$ cat config.mk
export PLATFORM = asap7
export DESIGN_NAME = cond_commit
export DESIGN_NICKNAME = d
export VERILOG_FILES = /design/src/rtl/cond_commit.sv
export SDC_FILE = /design/constraint.sdc
export NUM_CORES = 1
export LEC_CHECK = 0
export BUFFER_PORTS_ARGS = -buffer_cell BUFx2_ASAP7_75t_R
export CORE_ASPECT_RATIO = 1.25
export CORE_MARGIN = 1
export CORE_UTILIZATION = 38
export CORNER = TC
export CTS_CLUSTER_SIZE = 40
export DETAILED_ROUTE_END_ITERATION = 8
export PLACE_DENSITY_LB_ADDON = 0.15
export SLEW_MARGIN = 20
export SYNTH_ARGS = -nofsm -noshare
export SYNTH_HDL_FRONTEND = slang
export SYNTH_SLANG_ARGS = --single-unit
$ cat constraint.sdc
# times in ps, capacitances in fF
create_clock -name clk_i -period 375 [get_ports clk_i]
set_input_delay 18.75 -clock clk_i [delete_from_list [all_inputs] [get_ports clk_i]]
set_output_delay 18.75 -clock clk_i [all_outputs]
set_load 1 [all_outputs]
$ cat src/rtl/cond_commit.sv
// cond_commit: commit stage of the multicycle ARM datapath.
//
// Holds the architectural NZCV register, evaluates the instruction condition field against it,
// and sequences register-file, memory and PC write enables. A long multiply (UMULL/SMULL) is
// committed as two single-port register writes, RdLo then RdHi, with busy_o stalling upstream.
//
// Ports:
//   clk_i, reset_i     clock (rising edge), asynchronous active-high reset
//   valid_in_i         execute-stage result valid (accepted only in idle)
//   cond_i             ARM condition field
//   flag_w_i           flag write enables: [1] = N,Z  [0] = C,V
//   alu_flags_i        {N,Z,C,V} from the ALU
//   result1_i/2_i      low/primary result, high result (long multiply)
//   long_mul_i         instruction is UMULL/SMULL
//   rd_lo_i, rd_hi_i   destination registers
//   reg_write_in_i, mem_write_in_i, pc_src_in_i   decoder write requests
//   reg_we_o, wa_o, wd_o                          register-file write port
//   mem_we_o, pc_we_o                             memory / PC write enables
//   busy_o             stall request
//   flags_o            architectural {N,Z,C,V}
//   cond_ex_o          condition pass of the last accepted instruction
module cond_commit #(
  parameter int unsigned DW = 32,
  parameter int unsigned RW = 4
) (
  input  logic          clk_i,
  input  logic          reset_i,
  input  logic          valid_in_i,
  input  logic [3:0]    cond_i,
  input  logic [1:0]    flag_w_i,
  input  logic [3:0]    alu_flags_i,
  input  logic [DW-1:0] result1_i,
  input  logic [DW-1:0] result2_i,
  input  logic          long_mul_i,
  input  logic [RW-1:0] rd_lo_i,
  input  logic [RW-1:0] rd_hi_i,
  input  logic          reg_write_in_i,
  input  logic          mem_write_in_i,
  input  logic          pc_src_in_i,
  output logic          reg_we_o,
  output logic [RW-1:0] wa_o,
  output logic [DW-1:0] wd_o,
  output logic          mem_we_o,
  output logic          pc_we_o,
  output logic          busy_o,
  output logic [3:0]    flags_o,
  output logic          cond_ex_o
);

  typedef enum logic [1:0] {StIdle, StCommit, StHi} state_e;

  state_e        state_q, state_d;
  logic [3:0]    flags_q, flags_d;
  logic          cond_ex_q, cond_ex_d;
  logic          reg_we_q, reg_we_d;
  logic [RW-1:0] wa_q, wa_d;
  logic [DW-1:0] wd_q, wd_d;
  logic          mem_we_q, mem_we_d;
  logic          pc_we_q, pc_we_d;
  logic          busy_q, busy_d;
  // RdHi address and data captured at accept, written one cycle after RdLo
  logic [RW-1:0] hi_wa_q, hi_wa_d;
  logic [DW-1:0] hi_wd_q, hi_wd_d;

  logic n_f, z_f, c_f, v_f;
  logic pass;

  assign {n_f, z_f, c_f, v_f} = flags_q;

  // Condition evaluation uses the flags as they stand before this instruction updates them.
  always_comb begin
    pass = 1'b0;
    unique case (cond_i)
      4'h0: pass = z_f;
      4'h1: pass = ~z_f;
      4'h2: pass = c_f;
      4'h3: pass = ~c_f;
      4'h4: pass = n_f;
      4'h5: pass = ~n_f;
      4'h6: pass = v_f;
      4'h7: pass = ~v_f;
      4'h8: pass = c_f & ~z_f;
      4'h9: pass = ~c_f | z_f;
      4'ha: pass = (n_f == v_f);
      4'hb: pass = (n_f != v_f);
      4'hc: pass = ~z_f & (n_f == v_f);
      4'hd: pass = z_f | (n_f != v_f);
      4'he: pass = 1'b1;
      4'hf: pass = 1'b0;
    endcase
  end

  always_comb begin
    state_d   = state_q;
    flags_d   = flags_q;
    cond_ex_d = cond_ex_q;
    reg_we_d  = 1'b0;
    mem_we_d  = 1'b0;
    pc_we_d   = 1'b0;
    busy_d    = 1'b0;
    wa_d      = wa_q;
    wd_d      = wd_q;
    hi_wa_d   = hi_wa_q;
    hi_wd_d   = hi_wd_q;

    case (state_q)
      StIdle: begin
        if (valid_in_i) begin
          state_d   = StCommit;
          cond_ex_d = pass;
          reg_we_d  = pass & reg_write_in_i;
          wa_d      = rd_lo_i;
          wd_d      = result1_i;
          mem_we_d  = pass & mem_write_in_i & ~long_mul_i;
          pc_we_d   = pass & pc_src_in_i & ~long_mul_i;
          busy_d    = pass & long_mul_i & reg_write_in_i;
          hi_wa_d   = rd_hi_i;
          hi_wd_d   = result2_i;
          if (pass) begin
            if (long_mul_i) begin
              // Long multiply sets N,Z from the 64-bit product; C,V are never touched.
              if (flag_w_i[1]) begin
                flags_d[3] = result2_i[DW-1];
                flags_d[2] = (result1_i == '0) && (result2_i == '0);
              end
            end else begin
              if (flag_w_i[1]) flags_d[3:2] = alu_flags_i[3:2];
              if (flag_w_i[0]) flags_d[1:0] = alu_flags_i[1:0];
            end
          end
        end
      end
      StCommit: begin
        if (busy_q) begin
          state_d  = StHi;
          reg_we_d = 1'b1;
          wa_d     = hi_wa_q;
          wd_d     = hi_wd_q;
        end else begin
          state_d = StIdle;
        end
      end
      StHi: begin
        state_d = StIdle;
      end
      default: begin
        state_d = StIdle;
      end
    endcase
  end

  always_ff @(posedge clk_i or posedge reset_i) begin
    if (reset_i) begin
      state_q   <= StIdle;
      flags_q   <= 4'b0000;
      cond_ex_q <= 1'b0;
      reg_we_q  <= 1'b0;
      wa_q      <= '0;
      wd_q      <= '0;
      mem_we_q  <= 1'b0;
      pc_we_q   <= 1'b0;
      busy_q    <= 1'b0;
      hi_wa_q   <= '0;
      hi_wd_q   <= '0;
    end else begin
      state_q   <= state_d;
      flags_q   <= flags_d;
      cond_ex_q <= cond_ex_d;
      reg_we_q  <= reg_we_d;
      wa_q      <= wa_d;
      wd_q      <= wd_d;
      mem_we_q  <= mem_we_d;
      pc_we_q   <= pc_we_d;
      busy_q    <= busy_d;
      hi_wa_q   <= hi_wa_d;
      hi_wd_q   <= hi_wd_d;
    end
  end

  assign reg_we_o  = reg_we_q;
  assign wa_o      = wa_q;
  assign wd_o      = wd_q;
  assign mem_we_o  = mem_we_q;
  assign pc_we_o   = pc_we_q;
  assign busy_o    = busy_q;
  assign flags_o   = flags_q;
  assign cond_ex_o = cond_ex_q;

endmodule

# --- Word-level counts from Yosys, hierarchy flattened ---
# Cells that the tools add are included.
totals:
  in_bits: 89
  word_cells: 80
  ff_bits: 83
  output_inout_bits: 45
classes:
  eq_ne: 20
  n_bitwise: 16
  n_mux: 22
  n_reduce_logical: 10
ops:
  columns: ["operator", "count"]
  rows:
  - ["logical NOT 32 bit", 2]
  - ["two-way mux 32 bit", 2]
  - ["one-hot mux 32 bit (2 select lines)", 1]
  - ["equality test 4 bit, second input constant", 8]
  - ["equality test 4 x 3 -> 1 bit, second input constant", 4]
  - ["one-hot mux 1 bit (16 select lines)", 1]
  - ["two-way mux 2 bit", 5]
  - ["bitwise AND 1 bit", 9]
  - ["equality test 4 x 2 -> 1 bit, second input constant", 2]
  - ["two-way mux 1 bit", 8]
  - ["two-way mux 4 bit", 2]
  - ["one-hot mux 4 bit (2 select lines)", 1]
  - ["inverter 1 bit", 5]
  - ["AND reduction 5 bit", 1]
  - ["equality test 4 x 1 -> 1 bit, second input constant", 1]
  - ["logical NOT 4 bit", 1]
  - ["!= test 2 bit, second input constant", 2]
  - ["one-hot mux 2 bit (2 select lines)", 1]
  - ["AND reduction 4 bit", 1]
  - ["AND reduction 3 bit", 1]
  - ["equality test 2 x 1 -> 1 bit, second input constant", 1]
  - ["logical NOT 2 bit", 1]
  - ["OR 1 bit", 2]
  - ["one-hot mux 1 bit (2 select lines)", 1]
  - ["5 further kinds", 5]

# --- Longest topological paths before layout ---
# Gate-level depths: netlist of run 1.
depth:
  ltp_word: 7
  mapped_depth: 7
  mapped_depth_nobuf: 6

# --- Worst setup path before layout of run 1 ---
# OpenSTA, ideal clock, no wires.
synth_timing:
  path_kind: "register -> register"
  start: "reg flags_q[3] (netlist: flags_o[3])"
  end: "reg busy_q (netlist: busy_o)"
  path_slack_ps: 104.3
  stages_incl_launch_ff: 7
  n_path_buf: 0
  required_time_ps: 354.5
  arrival_time_ps: 250.2
  setup_time_ps: 20.5
  synth_period_minus_slack_ps: 270.7
  path_cell_list: "DFFASRHQNx1 XOR2x2 OR4x1 AND4x1 NOR3x1 OA31x2 AND3x1"
synth_via:
  elab_chain_cells: 7
  elab_cells_between_ends: 10
  cone_classes: "eq/ne: 2; mux: 3; bitwise: 5"
synth_rtl:
  columns: ["element", "line_no", "rtl"]
  rows:
  - ["from (decl)", "53", "logic [3:0] flags_q, flags_d;"]
  - ["from (signal assigned)", "167", "flags_q <= flags_d;"]
  - ["!= test 1 bit or equality test 1 bit (tied branches)", null, null]
  - ["OR 1 bit or bitwise AND 1 bit (tied branches)", "87, 86", null]
  - ["one-hot mux 1 bit (16 select lines) *", "73", "unique case (cond_i)"]
  - ["bitwise AND 1 bit * (2 in a row)", "116", "busy_d = pass & long_mul_i & reg_write_in_i;"]
  - ["two-way mux 1 bit *", "108", "if (valid_in_i) begin"]
  - ["two-way mux 1 bit *", "106", "case (state_q)"]
  - ["net busy_d", "60", "logic busy_q, busy_d;"]
  - ["to (signal assigned)", "174", "busy_q <= busy_d;"]
  - ["to (decl)", "60", null]
# The timed path passes the listed nets; every way through them passes the cells marked *.
# A chain may end at the register's enable or synchronous reset.

# --- Final worst setup path of run 1 ---
layout_timing:
  start: "reg flags_q[3] (netlist: flags_o[3])"
  end: "reg mem_we_q (netlist: mem_we_o)"
layout_via:
  elab_chain_cells: 7
  elab_cells_between_ends: 10
  cone_classes: "eq/ne: 2; mux: 3; bitwise: 5"
layout_rtl:
  columns: ["element", "line_no", "rtl"]
  rows:
  - ["!= test 1 bit or equality test 1 bit (tied branches)", null, null]
  - ["OR 1 bit or bitwise AND 1 bit (tied branches)", "87, 86", null]
  - ["one-hot mux 1 bit (16 select lines) *", "73", null]
  - ["bitwise AND 1 bit * (2 in a row)", "114", "mem_we_d = pass & mem_write_in_i & ~long_mul_i;"]
  - ["two-way mux 1 bit *", "108", null]
  - ["two-way mux 1 bit *", "106", null]
  - ["net mem_we_d", "58", "logic mem_we_q, mem_we_d;"]
  - ["to (signal assigned)", "172", "mem_we_q <= mem_we_d;"]
  - ["to (decl)", "58", null]
# Marked as above.

==> results by stage, run 1 <==
Power and ir drop:
- Summed over all cells, the static leakage comes to 61.28 nW.
- The total power consumption of the routed design is 758.5 uW.
- The cell internal power dissipation is 502.3 uW.
- Of the total power, the share spent switching nets is 0.3377.
- Of the total power, the clock network draws 0.223.
- For this design the total switching power over the nets is 256.1 uW.
- The relative contribution of combinational cells to total power is 0.340.
- VDD sags by at most 0.002080 V.
- The sequential power share is 0.436.
- Power spread over the standard cell area amounts to 8364 nW/um^2.

Synth:
- Counting flops with an async set or reset pin after synthesis yields a share of 1.000.
- The most used flip-flop cell after synthesis is DFFASRHQNx1_ASAP7_75t_R.
- In this run, distinct cell masters in the synthesized netlist total 33.
- The cell taking the most area after synthesis is DFFASRHQNx1_ASAP7_75t_R.
- The flip-flop and latch count after synthesis is 83.
- A synthesized cell averages 0.1498 um^2.
- Ranked by total cell area, the synthesized netlist is headed by DFFASRHQNx1_ASAP7_75t_R, NAND2x1_ASAP7_75t_R, OA211x2_ASAP7_75t_R, AOI21x1_ASAP7_75t_R, OA21x2_ASAP7_75t_R.
- The fraction of post-synthesis cell area in the top cell type by area is 0.4918.
- For this run, the register share of the synthesized area comes to 0.4918.
- For this run, the number of Yosys warnings is 1.
- The synthesized cell area is 63.98 um^2.
- The instance count of the mapped netlist is 427.

Timing:
- For the pin with the worst max-slew slack, the measured transition is 180.7 ps.
- The setup total negative slack is 0 ps.
- The worst path in the final design needs a cycle of 314.0 ps, including I/O delays and setup.
- Setup violations remaining at the end of the flow were counted as 0.
- The max-slew violation count was 0.
- The maximum achievable frequency is 3.185 GHz.
- The share of the clock period used by the worst path after layout is 0.8374.
- The total count of hold-check failures in the final report was 0.
- The relative slew slack is 0.4355.
- The final hold slack is 5.269 ps.
- Setup repair after global routing left no endpoint under its margin.
- The setup skew after layout is 4.113 ps.

Cells and area:
- The number of nets in the final layout is 852.
- In the final layout, the share of cells above drive strength 1 is 0.5013.
- The area taken by flip-flops and latches is 31.46 um^2.
- The non-filler instance count after layout is 874.
- The count of fill cells added during filler insertion is 874.
- The number of antenna cells inserted is 0.
- For this run, the share of the core covered by cells in the final layout is 0.5484.
- The multi-input combinational cells in the finished layout cover a total of 28.12 um^2.
- Relative to the synthesized area, the layout overhead comes to 41.75%.

Place:
- The detailed-placement wirelength estimate is 1174 um.
- The number of cells after detailed placement is 730.
- The number of input and output port buffers inserted is 133.
- The final weighted congestion in routability-driven placement is 0.5455.

Worst setup path:
- The critical path launch point type is a register.
- The worst setup path is captured at a register.
- The setup path with the least slack is of type register to register.
- The data arrival time of the critical path is 363 ps.
- STA puts the critical path data required time at 424 ps.
- Of all nets on the critical path, the largest fanout is 5.

Clock network:
- The total clock buffers created by CTS is 9.
- Post-CTS repair changed the size of 0 cells.
- The clock passes through at most 2 buffers.
- The number of H-tree branching levels is 3.
- The clock tree from TritonCTS is built.
- For this design, the sink count on the clock tree is 83.
- The total setup buffers inserted after CTS is 0.
- The tree is rooted in a BUFx4_ASAP7_75t_R.
- The clock latency of the later-clocked register in the worst-skew pair is 65 ps.
- Clock-pin slew was measured on the worst setup and hold paths at 25 ps.

Routing:
- The first-pass detailed-route iteration total is 4.
- The detailed router finished its first iteration with 113 violations.
- The number of remaining DRC errors is 0.
- Detailed routing placed a total of 824 um of wire on M3.
- The total wire length is 1659 um.
- The detailed router placed 5475 vias in this run.
- Dividing the detail-routed via count by the number of cells gives 6.264.
- The wire length on M2 is 593 um.
- The remaining antenna violation count is 0.
- The M4 routed wirelength is 146 um.
- The routed length per placed instance is 1.898 um.

GRT:
- Entering global routing, the biggest net connects 74 pins.
- Across every metal layer, demand over resource in global routing totals 0.09281.
- The first global-routing pass estimated 2609 um of wire.
- For this run the aggregate overflow at the end of global routing stands at 0.
- The via count of the first global-routing pass is 5388.

Floorplan:
- After floorplanning, the core was sized to cover 165.4 um^2.
- The x dimension of the die is 13.61 um.
- The number of top-level pins is 134.
- The number of placement rows is 53.
- The die span in y is 16.51 um.
- For this configuration, the core starts out at a cell density of 0.3869.
- The floorplan step defined a die boundary enclosing 224.6 um^2.

Outcome:
- The flow ran to the end, and the final reports show no timing, DRC or antenna violations.

Job:
- Across the run, the number of max-cap violations was 0.

Worst hold path:
- The min-delay analysis places its worst path in the category input pin to register.
cells in the final DEF (no fill, tap or decap), types with 2 or more instances in the layout:
master                   count
BUFx2_ASAP7_75t_R          260
DFFASRHQNx1_ASAP7_75t_R     83
TIEHIx1_ASAP7_75t_R         83
NAND2x1_ASAP7_75t_R         73
INVx1_ASAP7_75t_R           49
OA21x2_ASAP7_75t_R          37
OA211x2_ASAP7_75t_R         36
AOI21x1_ASAP7_75t_R         35
OR4x1_ASAP7_75t_R           15
AND3x1_ASAP7_75t_R          10
AND2x2_ASAP7_75t_R           9
BUFx4_ASAP7_75t_R            9
OR5x1_ASAP7_75t_R            8
INVx2_ASAP7_75t_R            6
OA31x2_ASAP7_75t_R           6
OR3x1_ASAP7_75t_R            5
AO21x1_ASAP7_75t_R           5
NOR2x1_ASAP7_75t_R           4
NOR3x1_ASAP7_75t_R           4
BUFx3_ASAP7_75t_R            4
AND4x1_ASAP7_75t_R           3
INVx5_ASAP7_75t_R            3
NAND3x1_ASAP7_75t_R          2
OA22x2_ASAP7_75t_R           2
BUFx10_ASAP7_75t_R           2
BUFx6f_ASAP7_75t_R           2
layer usage:
metal  global-route usage  vias up  part of all wire
M7                      0        -                 0
M6                      0        0                 0
M5                0.03709        0             0.057
M4                0.02600       87             0.088
M3                 0.1908      335              0.50
M2                 0.2006     3002              0.36
M1                      -     2051                 -
layout make-up:
type / instances / area share
clock inverter: 4 / 0.004180
multi-input combinational: 264 / 0.3101
clock buffer: 12 / 0.01543
sequential: 83 / 0.3469
timing repair buffer: 267 / 0.2217
inverter: 55 / 0.02749
tap: 106 / 0.03408
tie: 83 / 0.04003
timing repair:
| action | in CTS | in global routing |
|---|---|---|
| setup endpoints to repair | 0 | 0 |
| hold endpoints to repair | 115 | 1 |
| hold buffers | 125 | 1 |
path summary, 6_finish.rpt:
| check | start | end | slack, ps | cells past startpoint |
|---|---|---|---|---|
| min | flag_w_i[1] | flags_o[2] | 5 | 4 |
| min reg2reg | wd_o[18] | wd_o[18] | 57 | 1 |
| max | flags_o[3] | mem_we_o | 61 | 7 |
| min in group asynchronous | reset_i | wd_o[10] | 16 | 4 |
| max in group asynchronous | reset_i | flags_o[3] | 235 | 5 |
| max reg2reg | flags_o[3] | mem_we_o | 61 | 7 |
registers in the layout, summed over array words and instances, names as in the netlist:
signal / count
busy_o: 1
hi_wa_q: 4
wa_o: 4
pc_we_o: 1
mem_we_o: 1
wd_o: 32
hi_wd_q: 32
state_q: 2
flags_o: 4
cond_ex_o: 1
reg_we_o: 1
kinds of logic after synthesis:
kind of cell / share of synthesized area
other cells: 0.0006837
flops: 0.4918
buf+inv: 0.06791
compound gates: 0.2302
xor+xnor: 0.007748
simple gates: 0.2017
power by group through the flow:
stage / registers (mW) / clock network [mW] / logic, mW
after global routing: 0.334 / 0.180 / 0.272
after global placement: 0.338 / 0 / 0.231
final: 0.331 / 0.169 / 0.258
after CTS: 0.331 / 0.172 / 0.257
after detailed placement: 0.338 / 0 / 0.233
after floorplan: 0.332 / 0 / 0.163
synth_stat cells (2+ instances only):
cell / number
AOI21x1_ASAP7_75t_R: 35
INVx2_ASAP7_75t_R: 5
OA211x2_ASAP7_75t_R: 36
NOR2x1_ASAP7_75t_R: 4
NAND2x1_ASAP7_75t_R: 73
NAND3x1_ASAP7_75t_R: 2
OA22x2_ASAP7_75t_R: 2
OA31x2_ASAP7_75t_R: 6
NOR3x1_ASAP7_75t_R: 4
BUFx2_ASAP7_75t_R: 22
OR4x1_ASAP7_75t_R: 15
AND3x1_ASAP7_75t_R: 10
INVx1_ASAP7_75t_R: 50
OR5x1_ASAP7_75t_R: 8
OR3x1_ASAP7_75t_R: 5
AND2x2_ASAP7_75t_R: 9
OA21x2_ASAP7_75t_R: 37
AND4x1_ASAP7_75t_R: 3
AO21x1_ASAP7_75t_R: 5
DFFASRHQNx1_ASAP7_75t_R: 83
per-stage QoR:
| step | setup WS (ps) | instance area, um^2 |
|---|---|---|
| floorplan | 104.3 | 67.56 |
| global placement | 81.46 | 79.14 |
| detailed placement | 78.24 | 79.14 |
| CTS | 65.70 | 90.03 |
| global route | 57.42 | 90.69 |
| finish | 60.98 | 90.69 |
worst max-delay path, stage by stage, from the launching register on:
cell                     delay, ps
DFFASRHQNx1_ASAP7_75t_R         83
XOR2x2_ASAP7_75t_R              39
OR4x1_ASAP7_75t_R               38
AND4x1_ASAP7_75t_R              29
NOR3x1_ASAP7_75t_R              24
OA31x2_ASAP7_75t_R              38
AND3x1_ASAP7_75t_R              27
BUFx2_ASAP7_75t_R               18
Note: power is estimated with default switching activity, not from simulation.
==> run 2: changes to the inputs <==
clock period = 310 ps   (was 375 ps; I/O delays follow)
==> run 2 against run 1 <==
First-iteration DRC count up 28%. Combinational power is 23% higher. Critical path depth unchanged. Register-to-register slack got worse by 53 ps. Sequential share of layout area hardly changed. Largest power group unchanged. Highest routed layer unchanged.
==> results by stage, run 2 (synthesis gave the netlist of run 1 again) <==
Outcome:
- Status: finished clean (unchanged).

GRT:
- The first-pass GRT wire length is 2563 um (was 2609 um).
- The total global-route track usage was 0.09108 (was 0.09281).
- The total overflow reported by the global router is 0 (unchanged).
- The via count of the first global-routing pass is 5232 (was 5388).
- The largest net degree at the start of global routing is 84 (was 74).

Worst hold path:
- The worst min-delay path endpoint was flags_o[3] (was flags_o[2]).
- The worst min-delay path category is input pin to register (unchanged).
- The startpoint of the lowest-slack hold path is flag_w_i[1] (unchanged).
- The cell depth of the worst min-delay path came to 4 (unchanged).

Timing:
- The measured slew at the worst slew-check pin is 166.7 ps (was 180.7 ps).
- The maximum achievable frequency is 3.310 GHz (was 3.185 GHz).
- The setup total negative slack was 0 ps (unchanged).
- The share of the clock period used by the worst path after layout came to 0.9747 (was 0.8374).
- The setup skew after layout was 3.603 ps (was 4.113 ps).
- Setup repair after global routing missed its margin: no (unchanged).
- The minimum period implied by the final worst setup slack came to 302.2 ps (was 314.0 ps).
- The max-slew violation count came to 0 (unchanged).
- The final hold slack is 4.463 ps (was 5.269 ps).
- The total count of hold-check failures in the final report came to 0 (unchanged).
- The final count of negative-setup-slack endpoints is 0 (unchanged).
- The relative slew slack is 0.4789 (was 0.4355).

Power and ir drop:
- The leakage power summed over all cells is 60.77 nW (was 61.28 nW).
- The largest vdd supply drop is 0.002616 V (was 0.002080 V).
- The power density over the cells is 10050 nW/um^2 (was 8364 nW/um^2).

Floorplan:
- The die area is 224.6 um^2 (unchanged).
- The number of top-level pins is 134 (unchanged).
- The number of placement rows came to 53 (unchanged).
- The x dimension of the die is 13.61 um (unchanged).
- The placeable core region is 165.4 um^2 (unchanged).
- The die span in y came to 16.51 um (unchanged).
- The initial core utilization is 0.3869 (unchanged).

Cells and area:
- The area of combinational cells with multiple inputs is 28.12 um^2 (unchanged).
- The most common cell after layout, fill and taps aside is BUFx2_ASAP7_75t_R (unchanged).
- The final core utilization is 0.5477 (was 0.5484).
- The count of fill cells added during filler insertion is 942 (was 874).
- The number of antenna cells inserted was 0 (unchanged).
- Top library cells by usage in the layout, fill and taps aside: BUFx2_ASAP7_75t_R, DFFASRHQNx1_ASAP7_75t_R, TIEHIx1_ASAP7_75t_R (unchanged).
- The number of nets in the final layout came to 856 (was 852).
- The non-filler instance count after layout came to 878 (was 874).
- The share of cells above drive strength 1 came to 0.5039 (was 0.5013).
- The synthesis-to-finish area growth was 41.57% (was 41.75%).
- The area taken by flip-flops and latches is 31.46 um^2 (unchanged).

Job:
- The number of max-cap violations is 0 (unchanged).

Routing:
- The M4 routed wirelength is 155 um (was 146 um).
- The remaining antenna violation count is 0 (unchanged).
- The M3 wire length is 797 um (was 824 um).
- The DRC violation total after the first TritonRoute iteration is 145 (was 113).
- The first-pass detailed-route iteration total came to 2 (was 4).
- The via count is 5430 (was 5475).
- The total wire length was 1630 um (was 1659 um).
- The number of remaining DRC errors is 0 (unchanged).
- The routed length per placed instance came to 1.856 um (was 1.898 um).
- The vias per cell came to 6.185 (was 6.264).
- The wire length on M2 came to 585 um (was 593 um).

Clock network:
- The number of cells upsized or downsized after cts is 0 (unchanged).
- The root buffer cell is BUFx4_ASAP7_75t_R (unchanged).
- The total number of clock tree sinks came to 83 (unchanged).
- The total clock buffers created by CTS was 9 (unchanged).
- The maximum root-to-sink buffer count was 2 (unchanged).
- The clock slew at the register clock pins of the worst setup and hold paths is 24 ps (was 25 ps).
- The number of H-tree branching levels is 3 (unchanged).
- The clock latency of the later-clocked register in the worst-skew pair was 64 ps (was 65 ps).
- The clock tree from TritonCTS is built (unchanged).

Worst setup path:
- The internal reg-to-reg setup slack was 8 ps (was 61 ps).
- The cell family with the largest share of critical-path delay is simple AND/OR/NAND/NOR gates (unchanged).
- The biggest cell delay along the critical path is 75 ps (was 83 ps).
- The startpoint of the worst register-to-register path is flags_o[0] (was flags_o[3]).
- The worst-path cell with the longest stage delay is DFFASRHQNx1_ASAP7_75t_R (unchanged).
- The maximum fanout along the worst path was 5 (unchanged).
- Crit path cell chain: XOR2x2 -> OR4x1 -> AND4x1 -> NOR3x1 -> OA31x2 -> AND3x1 -> BUFx2 (unchanged).
- The critical path launch point type is a register (unchanged).
- The total buffers and inverters traversed by the critical path is 1 (unchanged).
- The number of cells on the worst reg-to-reg path was 7 (unchanged).
- The kind of end point of the critical path is a register (unchanged).
- The required arrival time at the worst endpoint is 358 ps (was 424 ps).
- The data arrival time of the critical path is 350 ps (was 363 ps).
- The worst setup path category is register to register (unchanged).
- The end of the worst register-to-register path is pc_we_o (was mem_we_o).

Place:
- The number of cells after detailed placement is 732 (was 730).
- The detailed-placement wirelength estimate is 1157 um (was 1174 um).
- The final weighted congestion in routability-driven placement is 0.5445 (was 0.5455).
- The number of input and output port buffers inserted was 133 (unchanged).
-- run 2: cell count changes in the layout (fill, tap and decap cells not counted), sizes merged --
cell / change
INV: -1
BUF: +5
-- run 2: cell type report --
class,count,area share
sequential,83,0.3474
multi-input combinational,264,0.3105
timing repair buffer,271,0.2217
tie,83,0.04008
tap,106,0.03413
inverter,55,0.02753
clock buffer,13,0.01594
clock inverter,3,0.002737
-- run 2: per-layer routing --
metal | part of all wire | vias up | global-route usage
M1 | - | 2059 | -
M2 | 0.36 | 2939 | 0.1955
M3 | 0.49 | 350 | 0.1859
M4 | 0.095 | 82 | 0.02853
M5 | 0.056 | 0 | 0.03671
M6 | 0 | 0 | 0
M7 | 0 | - | 0
-- run 2: worst max-delay path by stage --
stage / cells after the start / endpoint / startpoint / slack, ps
after global routing: 7 / pc_we_o / flags_o[0] / 1
final: 7 / pc_we_o / flags_o[0] / 8
after CTS: 7 / mem_we_o / flags_o[3] / 7
after detailed placement: 6 / mem_we_o / flags_o[3] / 27
after floorplan: 6 / busy_o / flags_o[3] / 39
after global placement: 6 / pc_we_o / flags_o[3] / 32
-- run 2: per-stage QoR --
step	instance area (um^2)	total power [mW]	worst slack, ps
after floorplan	67.56	0.5987	39.25
after global placement	79.37	0.6869	32.06
after detailed placement	79.37	0.6889	27.15
after CTS	90.18	0.9096	7.422
after global routing	90.57	0.9450	1.054
final	90.57	0.9103	7.850
-- run 2: timing repair --
item	4_1_cts	5_1_grt
hold buffers	125	3
hold endpoints to repair	164	9
setup buffers	0	2
setup endpoints to repair	0	3
-- run 2: report_power, final --
part           switching, mW  total [mW]  internal, mW  leakage, nW
registers             0.0445       0.397         0.353         15.3
logic                  0.149       0.317         0.168         43.4
clock network          0.109       0.196        0.0871         2.04
total                  0.302       0.910         0.608         60.8
-- run 2: worst register-to-register path, delay by kind of cell, from the launching register on --
kind            cells  stage delay (ps)
xor+xnor            1               39
buf+inv             1               18
compound gates      1               37
flops               1               75
simple gates        4              116
==> run 3: changes to the inputs <==
CELL_PAD_IN_SITES_DETAIL_PLACEMENT = 1   (was unset)
CELL_PAD_IN_SITES_GLOBAL_PLACEMENT = 1   (was unset)
==> run 3 against run 2 <==
Worst hold slack got worse by 1.1 ps. Count of clock-buffer cells in the layout decreased by 1. Routed wire length increased by 8.8%. Setup slack improved by 3.7 ps. Sequential share of layout area decreased by 0.050 points. Via count increased by 1.1%. Highest routed layer unchanged.
==> results by stage, run 3 (synthesis gave the netlist of run 1 again) <==
Outcome:
- Status: finished clean (unchanged).

Floorplan:
- The number of placement rows was 53 (unchanged).
- The die span in y is 16.51 um (unchanged).
- The placeable core region was 165.4 um^2 (unchanged).
- The die area came to 224.6 um^2 (unchanged).
- The x dimension of the die is 13.61 um (unchanged).
- The initial core utilization is 0.3869 (unchanged).
- The number of top-level pins is 134 (unchanged).

Clock network:
- The number of H-tree branching levels was 3 (unchanged).
- The maximum root-to-sink buffer count is 2 (unchanged).
- The root buffer cell is BUFx4_ASAP7_75t_R (unchanged).
- The clock slew at the register clock pins of the worst setup and hold paths is 25 ps (was 24 ps).
- The total number of clock tree sinks is 83 (unchanged).
- The total clock buffers created by CTS is 9 (unchanged).
- The clock tree from TritonCTS was built (unchanged).
- The clock latency of the later-clocked register in the worst-skew pair was 65 ps (was 64 ps).

Place:
- The number of input and output port buffers inserted is 133 (unchanged).
- The detailed-placement wirelength estimate is 1254 um (was 1157 um).
- The final weighted congestion in routability-driven placement came to 0.5254 (was 0.5445).
- The worst slack at placement was 5.602 ps (was 27.15 ps).
- The instance area after placement is 79.33 um^2 (was 79.37 um^2).

Cells and area:
- The number of nets in the final layout is 856 (unchanged).
- The most common cell after layout, fill and taps aside is BUFx2_ASAP7_75t_R (unchanged).
- The final core utilization was 0.5485 (was 0.5477).
- The synthesis-to-finish area growth was 41.77% (was 41.57%).
- The number of antenna cells inserted is 0 (unchanged).
- The count of fill cells added during filler insertion was 1252 (was 942).
- Top library cells by usage in the layout, fill and taps aside: BUFx2_ASAP7_75t_R, DFFASRHQNx1_ASAP7_75t_R, TIEHIx1_ASAP7_75t_R (unchanged).
- The cell area after layout was 90.70 um^2 (was 90.57 um^2).
- The share of cells above drive strength 1 was 0.5039 (unchanged).

Worst setup path:
- The internal reg-to-reg setup slack is 12 ps (was 8 ps).
- The cell family with the largest share of critical-path delay was simple AND/OR/NAND/NOR gates (unchanged).
- The worst-path cell with the longest stage delay is DFFASRHQNx1_ASAP7_75t_R (unchanged).
- The total buffers and inverters traversed by the critical path came to 0 (was 1).
- The biggest cell delay along the critical path is 84 ps (was 75 ps).
- The worst setup path category is register to register (unchanged).
- The end of the worst register-to-register path was pc_we_o (unchanged).
- The startpoint of the worst register-to-register path is flags_o[3] (was flags_o[0]).
- Crit path cell chain: XOR2x2 -> OR4x1 -> AND4x1 -> NOR3x1 -> OA31x2 -> AND3x1 (was XOR2x2 -> OR4x1 -> AND4x1 -> NOR3x1 -> OA31x2 -> AND3x1 -> BUFx2).
- The number of cells on the worst reg-to-reg path was 6 (was 7).
- The data arrival time of the critical path is 346 ps (was 350 ps).
- The critical path launch point type is a register (unchanged).
- The required arrival time at the worst endpoint was 358 ps (about the same).
- The kind of end point of the critical path is a register (unchanged).
- The maximum fanout along the worst path is 5 (unchanged).

Routing:
- The routed length per placed instance is 2.019 um (was 1.856 um).
- The total wire length is 1773 um (was 1630 um).
- The via count is 5488 (was 5430).
- The remaining antenna violation count was 0 (unchanged).
- The vias per cell came to 6.251 (was 6.185).
- The first-pass detailed-route iteration total is 3 (was 2).
- The DRC violation total after the first TritonRoute iteration came to 76 (was 145).
- The number of remaining DRC errors is 0 (unchanged).

Timing:
- The share of the clock period used by the worst path after layout is 0.9626 (was 0.9747).
- The total count of hold-check failures in the final report is 0 (unchanged).
- The worst-case setup margin in the final layout is 11.59 ps (was 7.850 ps).
- Setup repair after global routing missed its margin: no (unchanged).
- The max-slew violation count was 0 (unchanged).
- The maximum achievable frequency was 3.351 GHz (was 3.310 GHz).
- The final count of negative-setup-slack endpoints is 0 (unchanged).
- The setup skew after layout is 4.629 ps (was 3.603 ps).
- The setup total negative slack is 0 ps (unchanged).
- The measured slew at the worst slew-check pin is 176.7 ps (was 166.7 ps).
- The relative slew slack is 0.4477 (was 0.4789).
- The minimum period implied by the final worst setup slack was 298.4 ps (was 302.2 ps).

Power and ir drop:
- The total power consumption of the routed design came to 924.0 uW (was 910.3 uW).
- The power density over the cells is 10190 nW/um^2 (was 10050 nW/um^2).
- The largest vdd supply drop was 0.002190 V (was 0.002616 V).
- The leakage power summed over all cells is 60.81 nW (was 60.77 nW).

Worst hold path:
- The worst min-delay path endpoint is flags_o[3] (unchanged).
- The startpoint of the lowest-slack hold path is flag_w_i[1] (unchanged).
- The cell depth of the worst min-delay path is 4 (unchanged).
- The worst min-delay path category is input pin to register (unchanged).

GRT:
- The largest net degree at the start of global routing is 57 (was 84).
- The total overflow reported by the global router came to 0 (unchanged).
- The total global-route track usage is 0.09959 (was 0.09108).
- The via count of the first global-routing pass is 5599 (was 5232).
- The first-pass GRT wire length is 2807 um (was 2563 um).

Job:
- The number of max-cap violations was 0 (unchanged).
==> run 3: report_power, final <==
| group | internal, mW | switching (mW) |
|---|---|---|
| Combinational | 0.163 | 0.149 |
| Clock | 0.0969 | 0.115 |
| Sequential | 0.353 | 0.0488 |
==> run 3: cell type report <==
class	count	area (um^2)	area share
Sequential cell	83	31.46	0.3469
Tie cell	83	3.630	0.04003
Timing Repair Buffer	271	19.99	0.2204
Clock buffer	12	1.502	0.01656
Inverter	55	2.508	0.02765
Clock inverter	4	0.3645	0.004019
Multi-Input combinational cell	264	28.15	0.3104
Tap cell	106	3.091	0.03408
==> run 3: tightest hold or removal path: cells and delay by family <==
family                 cells  cell delay (ps)
AO/OA/AOI/OAI              1               25
buffers and inverters      3               43
==> run 3: worst max-delay path by stage <==
stage                    start       end  slack, ps  depth (start not counted)
floorplan           flags_o[3]    busy_o         39                          6
detailed placement  state_q[1]   wd_o[4]          6                          5
global placement    state_q[1]  wd_o[15]         11                          5
global route        flags_o[3]   pc_we_o          6                          6
finish              flags_o[3]   pc_we_o         12                          6
CTS                 state_q[1]   wd_o[4]          8                          5
==> run 3: per-layer routing <==
| layer | GRT usage | vias to the layer above | routed length (um) |
|---|---|---|---|
| M1 | - | 2059 | - |
| M2 | 0.2053 | 3050 | 620 |
| M3 | 0.2207 | 300 | 940 |
| M4 | 0.02528 | 79 | 134 |
| M5 | 0.03165 | 0 | 77 |
| M6 | 0 | 0 | 0 |
| M7 | 0 | - | 0 |
==> run 3: per-stage QoR <==
stage	cells	hold WS [ps]
CTS	875	1.285
global route	878	0.1713
floorplan	509	17.13
finish	878	3.375
global placement	732	35.27
detailed placement	732	35.24
==> run 3: timing repair <==
item	4_1_cts	5_1_grt
gates resized for setup	0	1
endpoints found under the setup margin	0	28
setup buffers	0	0
hold endpoints to repair	128	3
hold buffers	127	3
